File: src/rtl/irq_pending_ctrl.sv
// Interrupt front end: edge-detects four request lines into sticky pending bits,
// picks the highest-priority unmasked source and holds it until acknowledged.
module irq_pending_ctrl #(
    parameter int GAP_CYCLES = 2
) (
    input  logic       clk,
    input  logic       rst,
    input  logic [3:0] req,
    input  logic [3:0] mask,
    input  logic       ack,
    input  logic       ovr_clr,
    output logic       irq,
    output logic [1:0] irq_id,
    output logic [3:0] pending,
    output logic [3:0] overrun
);

    localparam logic [1:0] ST_IDLE = 2'd0;
    localparam logic [1:0] ST_REQ  = 2'd1;
    localparam logic [1:0] ST_GAP  = 2'd2;

    // The counter holds GAP_CYCLES-1 so that GAP_CYCLES idle cycles elapse after ack.
    localparam logic [3:0] GAP_LOAD = (GAP_CYCLES > 0) ? 4'(GAP_CYCLES - 1) : 4'd0;

    logic [1:0] state;
    logic [3:0] req_d;
    logic [3:0] gap_cnt;

    logic [3:0] rise;
    logic [3:0] clr;
    logic [3:0] sel;
    logic [3:0] pending_nxt;
    logic [3:0] overrun_nxt;
    logic [1:0] sel_id;

    function automatic logic [1:0] top_index(input logic [3:0] v);
        if (v[3])      return 2'd3;
        else if (v[2]) return 2'd2;
        else if (v[1]) return 2'd1;
        else           return 2'd0;
    endfunction

    // NOTE: every always_comb output gets a default first so no path leaves it unassigned (no latch).
    always_comb begin
        clr = '0;
        if (state == ST_REQ && ack)
            clr[irq_id] = 1'b1;
    end

    assign rise   = req & ~req_d;
    assign sel    = pending & ~mask;
    assign sel_id = top_index(sel);

    // A fresh rising edge always wins over a clear, so a coincident event is never dropped.
    assign pending_nxt = rise | (pending & ~clr);
    assign overrun_nxt = (overrun & ~{4{ovr_clr}}) | (rise & pending & ~clr);

    // NOTE: state registers use non-blocking assignments so all updates see pre-edge values.
    always_ff @(posedge clk) begin
        if (rst) begin
            state   <= ST_IDLE;
            req_d   <= '0;
            gap_cnt <= '0;
            pending <= '0;
            overrun <= '0;
            irq     <= 1'b0;
            irq_id  <= 2'd0;
        end else begin
            req_d   <= req;
            pending <= pending_nxt;
            overrun <= overrun_nxt;
            case (state)
                ST_IDLE: begin
                    if (|sel) begin
                        irq_id <= sel_id;
                        irq    <= 1'b1;
                        state  <= ST_REQ;
                    end
                end
                ST_REQ: begin
                    if (ack) begin
                        irq <= 1'b0;
                        if (GAP_CYCLES == 0) begin
                            state <= ST_IDLE;
                        end else begin
                            gap_cnt <= GAP_LOAD;
                            state   <= ST_GAP;
                        end
                    end
                end
                ST_GAP: begin
                    if (gap_cnt == 4'd0)
                        state <= ST_IDLE;
                    else
                        gap_cnt <= gap_cnt - 4'd1;
                end
                default: begin
                    state <= ST_IDLE;
                    irq   <= 1'b0;
                end
            endcase
        end
    end

endmodule

File: config.mk
export PLATFORM = ihp-sg13g2
export DESIGN_NAME = irq_pending_ctrl
export DESIGN_NICKNAME = d
export VERILOG_FILES = /design/src/rtl/irq_pending_ctrl.sv
export SDC_FILE = /design/constraint.sdc
export NUM_CORES = 1
export LEC_CHECK = 0
export BUFFER_PORTS_ARGS = -buffer_cell sg13g2_buf_4
export CAP_MARGIN = 0
export CORE_MARGIN = 35
export CORE_UTILIZATION = 45
export CTS_CLUSTER_DIAMETER = 100
export CTS_CLUSTER_SIZE = 8
export DETAILED_ROUTE_END_ITERATION = 16
export GPL_ROUTABILITY_DRIVEN = 0
export PLACE_DENSITY_LB_ADDON = 0.25
export SLEW_MARGIN = 30
export SYNTH_ARGS = -nofsm -noshare
export SYNTH_HDL_FRONTEND = slang
export SYNTH_SLANG_ARGS = --single-unit
File: constraint.sdc
create_clock -name clk -period 2.1 [get_ports clk]
set_input_delay 0.42 -clock clk [delete_from_list [all_inputs] [get_ports clk]]
set_output_delay 0.42 -clock clk [all_outputs]
set_load 0.05 [all_outputs]
======== Word level (Yosys, flattened, before mapping) ========
Cells that the tools add are included.
cells by class
  magnitude comparators ................... 2
  bitwise operators ....................... 13
  reduce and logical (&&, ||, !) cells .... 10
  eq/ne operators ......................... 6
  add/subtract/negate cells ............... 1
  mux-type cells .......................... 16
operators by type and width
  cell                   number
  $and A4 B4 Y4          6
  $not A4 Y4             4
  $mux W4                3
  $mux W2                5
  $reduce_and A3 Y1      3
  $ne A2 B2 Y1 const B   4
  $or A4 B4 Y4           2
  $pmux W4 S2            1
  $pmux W2 S3            1
  $logic_not A4 Y1       1
  $mux W1                4
  $reduce_or A4 Y1       1
  $sub A4 B1 Y4 const B  1
  $lt A2 B3 Y1 const B   1
  $pmux W1 S3            1
  $demux W1 S2           1
  $eq A2 B1 Y1 const B   1
  $eq A2 B2 Y1 const B   1
  $ge A2 B1 Y1 const B   1
  $logic_and A1 B1 Y1    2
  $logic_not A2 Y1       1
  $reduce_and A2 Y1      1
  $reduce_bool A2 Y1     1
  $not A1 Y1             1
storage, ports and cells
  input port bits ......................... 12
  output and inout bits ................... 11
  flip-flop bits (word level) ............. 21
  logic and storage cells ................. 55

======== Logic depth before layout (Yosys ltp) ========
Gate-level depths: netlist of run 1.
  depth in word-level cells ............... 8
  mapped depth ............................ 4
  gate-level depth less buffers ........... 4

======== Worst setup path before layout of run 1 ========
Ideal clock, no wire load.
  kind .................................... input to register
  start point ............................. input port mask[3]
  end point ............................... register irq_id[0]
  path slack .............................. 1.109 ns
  cell stages on the path ................. 4
  library setup time ...................... 0.126 ns
  required time ........................... 1.974 ns
  buffers on the path ..................... 0
  data arrival time ....................... 0.865 ns
  cells stage by stage .................... nand2b_2 -> nand4_1 -> and4_1 -> nor3_2
on the way
  longest elaborated chain between the ends .. 4
  elaborated cells between the ends (all ways) .. 5
  those cells by class .................... 1 x mux; 2 x bitwise; 2 x reduce/logical
RTL lines
  element                             line  RTL
  start, declared                     9     input logic [3:0] mask,
  $not A4 Y4 (*)                      51    assign sel = pending & ~mask;
  $and A4 B4 Y4 (*)                   51
  $reduce_or A4 Y1                    74    if (|sel) begin
  $reduce_and A2 Y1 (no source line)  --
  end signal, assigned                75    irq_id <= sel_id;
  end, declared                       13    output logic [1:0] irq_id,
Every way passes the cells marked *; elsewhere a longest branch is shown, timed or not.
A chain may end at the register's enable or synchronous reset.

======== Final worst setup path of run 1 ========
  start point ............................. register irq_id[1]
  end point ............................... output port irq_id[1]
No word-level cell between the ends.

==> results.md, run 1 <==
- Root Driver: buf_2
- GR Util All Layers: 2.627%
- Required time worst endpoint: 1680 ps
- Crit path max-delay family: flip-flops
- Number of global-route vias before repair: 757
- Seq/Total Area, Yosys: 57.98%
- Worst Tran Pin Value: 217.0 ps
- Final layout net count: 163
- Crit-path max cell delay: 240 ps
- Core ar.: 3538 µm²
- CTS tree: built
- First-pass iteration count of the detailed router: 4
- Share of layout cells above drive strength 1: 20.39%
- First-pass GRT wire length: 4.953 mm
- Hold WS: 321.9 ps
- DRC viols: 0
- Post-cts gate resize count: 0
- Synth warn: 1
- DP HPWL: 2.903 mm
- Max-fanout violation count: 0
- Slew Viols, Final: 0
- Hold buffers post-CTS: 0
- CP bufs+invs: 1
- Clock Path Buffers: 2
- Crit end category: output pin
- Hold Crit Class: reg -> reg
- Setup TNS: 0 ps
- Most area-hungry cell type in the Yosys netlist: dfrbpq_1
- Clock Latency Late Sink: 190 ps
- Leak Pwr: 90.48 nW
- Chip width: 132.8 µm
- Unrepaired setup endpoints after global routing: false
- #FFs+latches synth: 21
- Share of the synthesized area in the top cell type: 57.98%
- Top cells by area, synth: dfrbpq_1, nand2b_1, o21ai_1
- Cell variety after synth: 23
- TritonCTS Sinks: 21
- Ys flop type: dfrbpq_1
- Clock transition at path regs: 70 ps
- DR vias: 794
- Routed vias/inst: 5.224
- Worst ir drop on vdd: 0.002529 V
- Cells after synthesis: 101
- Critical-path cell list: buf_4
- WL per Instance: 22.49 µm
- Pwr dens: 361.1 nW/µm²
- Tcrit/Tclk final: 47.65%
- CP max FO: 4
- Initial antenna violation count: 0
- Row count: 15
- Crit path launch type: flop
- Antenna viol nets, final: 0
- Largest net degree at the start of global routing: 9
- Syn Area/Cell: 17.57 µm²
- Initial Utilization: 50.15%
- DR iter-0 viols: 21
- Crit-path slowest cell: dfrbpq_1
- Status: complete, no violations
- H-tree levels: 2
- Critical path class: reg -> out
- Fill cells: 176
- Area of the multi-input gates: 718.5 µm²
- Top-Level Pins: 23
- Tap Cells: 0
- Setup violations, final: 0
- Max_cap viols: 0
- Hold Fails Final Rpt: 0
- Critical Path AT: 580 ps
- Post-synthesis instance area: 1774 µm²
- Sequential cell area: 1029 µm²
- Relative slew slack: 91.35%
- Top achievable clock speed: 999.3 MHz
- Clock buffer count from CTS: 5
- Post-CTS setup buffers: 0
- Die ar.: 17630 µm²
- Area Growth Syn to Fin: 30.06%
- PortBufs: 22
- Final critical-path required period: 1001 ps
- Antenna diode count: 0
- Congestion Overflow GR: 0
- Overall routed net length: 3.418 mm
- Clk_skew: 8.605 ps
- Die height: 132.8 µm
==> metrics by stage <==
step                      cells  util (%)  instance area [µm²]  total power, mW  setup slack, ps
after floorplan             121         -                 1920           0.6605             1109
after global placement      144     63.49                 2246           0.7040             1015
after detailed placement    144     63.49                 2246           0.7076            961.5
after CTS                   152     65.23                 2308           0.8398             1074
after global routing        152     65.23                 2308           0.8598             1026
final                       152     65.23                 2308           0.8335             1099
==> where the power goes <==
group          internal (mW)  switching, mW
sequential             0.566         0.0141
clock                 0.0519         0.0843
combinational         0.0513         0.0658
==> worst paths after layout <==
kind | from | cells past startpoint | to | slack [ps]
hold / removal | irq | 2 | irq | 320
hold reg to reg | irq | 2 | irq | 320
setup reg to reg | state[1] | 4 | gap_cnt[2] | 1220
setup / recovery | irq_id[1] | 1 | irq_id[1] | 1100
==> registers in the layout, summed over array words and instances (netlist names) <==
| signal | cells |
|---|---|
| req_d | 4 |
| overrun | 4 |
| irq_id | 2 |
| irq | 1 |
| pending | 4 |
| gap_cnt | 4 |
| state | 2 |
==> cells in the mapped netlist, types with 3 or more instances <==
cell	count
dfrbpq_1	21
nand2b_1	14
o21ai_1	12
nor2b_1	10
a21oi_1	8
nor2_1	7
nand2_1	4
nand3_1	3
==> worst register-to-register path, stage by stage (launching register included) <==
cell and delay, ps:
dfrbpq_1 260, nor2b_2 190, and2_1 130, nand3b_1 90
a21oi_1 80
==> area by class of cell <==
cell class | count | area share [%]
tie cells | 21 | 6.604
multi-input cells | 76 | 31.13
clock inverters | 3 | 0.7075
repair buffers | 25 | 14.78
clock buffers | 5 | 1.965
flip-flops and latches | 21 | 44.58
inverters | 1 | 0.2358
==> per-layer routing <==
metal	vias up	routed length, µm	global-route usage (%)
Metal5	-	0	0
Metal4	0	67	0
Metal3	13	1509	4.394
Metal2	337	1841	6.299
Metal1	444	-	-
==> cells in the final DEF (no fill, tap or decap), types with 3 or more instances in the layout <==
master / synthesis / layout
nand3_1: 3 / 3
nand2_1: 4 / 4
nor2b_1: 10 / 10
dfrbpq_1: 21 / 21
nor2_1: 7 / 7
nand2b_1: 14 / 14
buf_1: 2 / 3
buf_4: 0 / 22
buf_2: 0 / 5
tiehi: 1 / 21
inv_1: 1 / 4
a21oi_1: 8 / 8
o21ai_1: 12 / 12
==> logic make-up after synthesis <==
logic type      count (synthesis)  share of synthesized area (%)
simple gates                   53                          28.22
other cells                     1                         0.4090
flops                          21                          57.98
compound gates                 23                          12.27
buf+inv                         3                          1.125
(Power assumes the default switching activity.)
==> run 2, diff against run 1 <==
Settings changed: ABC_AREA from default to 1.
Clock period 2.1 ns to 1.02 ns, I/O delays scaled along.
==> run 2 against run 1 <==
Against the previous run:
- sequential power is 110% higher
- final cell count is 12% higher
- hold slack worse by 180 ps
- combinational power is 110% higher
- clock power is 110% higher
- count of clock-buffer cells in the layout stayed put
- sequential share of layout area is 1.8 points lower
- power is 110% higher
- register-to-register slack worse by 1100 ps
- utilization is 3.4 points lower
- via count is 7.2% higher
- critical path type is now reg -> reg
- critical endpoint is now gap_cnt[1]
- largest cell class unchanged
==> results.md, run 2 <==
- Status: complete, no violations
- WL per Instance: 20.54 µm
- Hold WS: 141.9 ps
- Critical-path cell list: inv_4 -> nor3_2 -> inv_2 -> nand2_2 -> nand3_1 -> a21oi_2
- Top-Level Pins: 23
- Setup slack after placement: 136.6 ps
- Critical Path AT: 980 ps
- Combinational Power Share: 14.2%
- Most area-hungry cell type in the Yosys netlist: dfrbpq_1
- Top-count cell post-synth: dfrbpq_1
- First-pass iteration count of the detailed router: 4
- Crit-path slowest cell: dfrbpq_1
- Crit end category: flop
- Metal4 wire len: 71 µm
- DRC viols: 0
- #FFs+latches synth: 21
- Syn Area/Cell: 15.72 µm²
- PortBufs: 22
- Synth warn: 1
- Clock buffer count from CTS: 5
- DR iter-0 viols: 33
- Pwr dens: 715.8 nW/µm²
- Most common cell after layout, fill and taps aside: buf_4
- Share of layout cells above drive strength 1: 26.47%
- Max_cap viols: 0
- Leak Pwr: 104.5 nW
- Relative slew slack: 92.45%
- Top cells by area, synth: dfrbpq_1, a21oi_1, nand2_1
- Largest net degree at the start of global routing: 9
- Routed wl Metal3: 1.548 mm
- Die height: 134.8 µm
- H-tree levels: 2
- CP max FO: 5
- Clock Path Buffers: 2
- Congestion Overflow GR: 0
- Commonest non-fill, non-tap cells in the layout: buf_4, dfrbpq_1, tiehi
- Initial Utilization: 48.51%
- Internal: 1.366 mW
- Tcrit/Tclk final: 88.78%
- Unrepaired setup endpoints after global routing: false
- Max-fanout violation count: 0
- Share of the synthesized area in the top cell type: 54.52%
- Ys flop type: dfrbpq_1
- Number of global-route vias before repair: 890
- Tap Cells: 0
- Layout Utilization: 61.85%
- Final critical-path required period: 905.6 ps
- Area Growth Syn to Fin: 27.50%
- Sw power: 355.7 µW
- Initial antenna violation count: 0
- Setup TNS: 0 ps
- Die ar.: 18160 µm²
- Sequential power share: 69.0%
- Cell variety after synth: 22
- Critical path class: reg -> reg
- List of most frequent post-synthesis cells: dfrbpq_1, a21oi_1, inv_1
- DR vias: 851
- TritonCTS Sinks: 21
- Setup WS post-layout: 114.4 ps
- Antenna diode count: 0
- CTS tree: built
- Hold Crit Class: in -> reg
- Final Cell Area: 2406 µm²
- Post-CTS setup buffers: 0
- Hold Fails Final Rpt: 0
- Routed vias/inst: 5.006
- Worst Tran Pin Value: 189.2 ps
- Row count: 16
- Top achievable clock speed: 1104 MHz
- Antenna viol nets, final: 0
- Clock share of power: 16.8%
- Core ar.: 3890 µm²
- Clock transition at path regs: 70 ps
- GR Util All Layers: 2.767%
- Chip width: 134.8 µm
- Seq/Total Area, Yosys: 54.52%
- Dpl cell area: 2344 µm²
- Hold buffers post-CTS: 0
- Post-cts gate resize count: 0
- WL Metal2: 1.871 mm
- Sw frac: 20.65%
- First-pass GRT wire length: 5.400 mm
- Final layout net count: 181
- Overall routed net length: 3.491 mm
- Crit-path max cell delay: 260 ps
- DP HPWL: 2.993 mm
- Crit path launch type: flop
- Root Driver: buf_2
- Setup violations, final: 0
- Fill cells: 210
- Slew Viols, Final: 0
- Clock Latency Late Sink: 200 ps
- Post-synthesis instance area: 1887 µm²
- Required time worst endpoint: 1090 ps
- Worst ir drop on vdd: 0.005450 V
- Cells after synthesis: 120
- Clk_skew: 8.746 ps
-- run 2: cell count changes in the layout (fill, tap and decap cells not counted), moves of 5 or more --
| cell | before | now |
|---|---|---|
| nand2b_1 | 14 | 7 |
| inv_1 | 4 | 20 |
| nor2b_1 | 10 | 4 |
| nand2_1 | 4 | 13 |
| nand2_2 | 0 | 5 |
| o21ai_1 | 12 | 3 |
| a21oi_1 | 8 | 17 |
-- run 2: per-layer routing --
| metal | share of wire [%] | GRT usage, % | vias up |
|---|---|---|---|
| Metal1 | - | - | 467 |
| Metal2 | 54 | 6.458 | 368 |
| Metal3 | 44 | 4.777 | 16 |
| Metal4 | 2.0 | 0 | 0 |
| Metal5 | 0 | 0 | - |
-- run 2: path summary, 6_finish.rpt --
check / start / to / slack (ps) / cells past startpoint
max: state[0] / gap_cnt[1] / 110 / 6
min: rst / pending[3] / 140 / 2
max reg2reg: state[0] / gap_cnt[1] / 110 / 6
min reg2reg: gap_cnt[3] / gap_cnt[3] / 280 / 2
-- run 2: layout make-up --
class,count,area [µm²],area share [%]
Clock inverter,3,16.33,0.6787
Sequential cell,21,1029,42.76
Inverter,21,125.2,5.204
Multi-Input combinational cell,75,704.0,29.26
Clock buffer,5,45.36,1.885
Tie cell,21,152.4,6.335
Timing Repair Buffer,24,333.9,13.88
-- run 2: power groups by stage --
stage	sequential, mW	clock [mW]	combinational, mW
after floorplan	1.26	0	0.106
after global placement	1.21	0	0.241
after detailed placement	1.21	0	0.245
after CTS	1.19	0.303	0.246
after global routing	1.19	0.323	0.269
final	1.19	0.289	0.244
-- run 2: logic make-up (layout without fill, tap and decap cells) --
logic type,count (synthesis),in the layout,synth area share [%]
compound gates,23,23,11.83
xor+xnor,1,1,0.7692
buf+inv,23,53,7.788
flops,21,21,54.52
other cells,1,21,0.3846
simple gates,51,51,24.71
-- run 2: critical path: cells and delay by family, from the launching register on --
family | cells | cell delay, ps
buffers and inverters | 2 | 110
AND/OR/NAND/NOR | 3 | 350
AO/OA/AOI/OAI | 1 | 70
flip-flops | 1 | 260
-- run 2: per-stage QoR --
| step | instances | total power [mW] |
|---|---|---|
| floorplan | 140 | 1.362 |
| global placement | 162 | 1.450 |
| detailed placement | 162 | 1.456 |
| CTS | 170 | 1.738 |
| global route | 170 | 1.783 |
| finish | 170 | 1.722 |
==> run 3, diff against run 2 <==
Clock period 1.02 ns to 0.8 ns, I/O delays scaled along.
==> run 3 against run 2 <==
Against the previous run:
- the run now ends with negative setup slack unresolved
- hold slack lost 29 ps
- largest power group unchanged
- die area is the same
- critical path depth grew 1
- design area grew 8.2%
- via count grew 2.2%
- clock power grew 23%
- largest cell class unchanged
- count of clock-buffer cells in the layout is the same
- sequential share of layout area shrank 2.6 points
==> results.md, run 3 (synthesis results as in run 2) <==
- Antenna diode count: 0
- Clock transition at path regs: 60 ps
- Tap Cells: 0
- Worst ir drop on vdd: 0.01240 V
- TritonCTS Sinks: 21
- Antenna viol nets, final: 0
- RR Startpoint: state[0]
- Largest net degree at the start of global routing: 9
- First-pass iteration count of the detailed router: 4
- First-pass GRT wire length: 5.104 mm
- Die ar.: 18160 µm²
- CTS tree: built
- Routed vias/inst: 4.628
- Final Cell Area: 2604 µm²
- DRC viols: 0
- Clk_skew: 3.316 ps
- Hold buffers post-CTS: 0
- Hold Fails Final Rpt: 0
- Failing checks: negative setup slack
- Critical path class: reg -> reg
- Clock Path Buffers: 2
- Final critical-path required period: 831.6 ps
- Sw power: 458.7 µW
- DP HPWL: 2.867 mm
- Final layout net count: 199
- GR Util All Layers: 2.651%
- Die height: 134.8 µm
- Clock buffer count from CTS: 5
- Leak Pwr: 96.91 nW
- Number of global-route vias before repair: 832
- Area Growth Syn to Fin: 37.98%
- Setup crit start: state[0]
- Setup violations, final: 4
- Combinational Power Share: 16.2%
- Hold Crit Class: in -> reg
- Initial antenna violation count: 0
- Pwr dens: 859.4 nW/µm²
- Internal: 1.779 mW
- Critical-path cell list: inv_4 -> nor3_2 -> buf_1 -> inv_2 -> nand2_2 -> nand3_1 -> a21oi_2
- DR iter-0 viols: 51
- Root Driver: buf_2
- Crit-path slowest cell: dfrbpq_2
- Crit path max-delay family: simple AND/OR/NAND/NOR gates
- Critical Path AT: 910 ps
- CP max FO: 4
- Sw frac: 20.50%
- DR vias: 870
- Tcrit/Tclk final: 104.0%
- Commonest non-fill, non-tap cells in the layout: buf_4, tiehi, inv_1
- Setup WS post-layout: -31.63 ps
- Dpl cell area: 2397 µm²
- PortBufs: 22
- Max-fanout violation count: 0
- WL per Instance: 19.78 µm
- Sequential power share: 68.0%
- Initial Utilization: 48.51%
- Crit end category: flop
- Status: finished, violations left
- Slew Viols, Final: 0
- CP bufs+invs: 3
- Unrepaired setup endpoints after global routing: true
- Chip width: 134.8 µm
- Crit-path max cell delay: 220 ps
- Top-Level Pins: 23
- Core ar.: 3890 µm²
- Row count: 16
- Max_cap viols: 0
- Worst Tran Pin Value: 132.2 ps
- Required time worst endpoint: 870 ps
- Most common cell after layout, fill and taps aside: buf_4
- HP Start: rst
- Tot Pwr: 2.238 mW
- Clock Latency Late Sink: 190 ps
- H-tree levels: 2
- Overall routed net length: 3.718 mm
- Top achievable clock speed: 1202 MHz
- Relative slew slack: 94.73%
- Clock share of power: 15.9%
- Crit path launch type: flop
- Share of layout cells above drive strength 1: 36.17%
- Congestion Overflow GR: 0
[run 3: changes by cell type in the layout (fill, tap and decap cells not counted)]
| cell | previous run | this run |
|---|---|---|
| a21oi_1 | 17 | 14 |
| a21oi_2 | 2 | 5 |
| buf_1 | 2 | 17 |
| buf_2 | 5 | 8 |
| dfrbpq_1 | 21 | 12 |
| dfrbpq_2 | 0 | 9 |
| inv_1 | 20 | 18 |
| inv_2 | 3 | 4 |
| inv_4 | 1 | 2 |
| nand2_1 | 13 | 12 |
| nand2_2 | 5 | 6 |
| nor2_1 | 9 | 4 |
| nor2_2 | 3 | 8 |
[run 3: worst reg2reg max path: cells and delay by family, from the launching register on]
kind,cells,stage delay [ps]
flip-flops,1,220
buffers and inverters,3,180
AND/OR/NAND/NOR,3,250
AO/OA/AOI/OAI,1,70
[run 3: metrics by stage]
step	util, %	std cells	worst slack, ps	hold WS [ps]	setup TNS, ps
after floorplan	-	140	5.418	250.1	0
after global placement	61.61	168	-1.907	268.3	-1.907
after detailed placement	61.61	168	-28.50	279.5	-76.29
after CTS	63.34	176	-10.09	102.9	-19.58
after global routing	66.93	188	-92.45	91.40	-602.4
final	66.93	188	-31.63	113.0	-54.00
[run 3: worst paths after layout]
check | endpoint | slack [ps] | cells past startpoint
worst max-delay path | gap_cnt[1] | -30 | 7
worst min-delay path | pending[1] | 110 | 2
worst max register to register | gap_cnt[1] | -30 | 7
worst min register to register | gap_cnt[3] | 300 | 2
[run 3: layout make-up]
class                           count  area (µm²)
Clock buffer                        5       45.36
Clock inverter                      3       16.33
Fill cell                         198        1286
Inverter                           21       132.5
Multi-Input combinational cell     75       742.1
Sequential cell                    21        1045
Tie cell                           21       152.4
Timing Repair Buffer               42       469.9
[run 3: what timing repair did]
action                                  4_1_cts  5_1_grt
pin swaps                                     3        8
setup buffers                                 0       12
gates resized for setup                       3       15
endpoints found under the setup margin        9       16
[run 3: power by group through the flow]
stage                     Clock [mW]  Combinational (mW)  Sequential [mW]
final                          0.355               0.362             1.52
after global routing           0.407               0.393             1.52
after CTS                      0.373               0.325             1.52
after detailed placement           0               0.324             1.54
after global placement             0               0.319             1.54
after floorplan                    0               0.135             1.61
[run 3: routing by layer]
layer | global-route usage, % | share of wire, % | wire length, µm
Metal4 | 0 | 1.1 | 42
Metal3 | 4.422 | 44 | 1620
Metal2 | 6.383 | 55 | 2055
Metal5 | 0 | 0 | 0
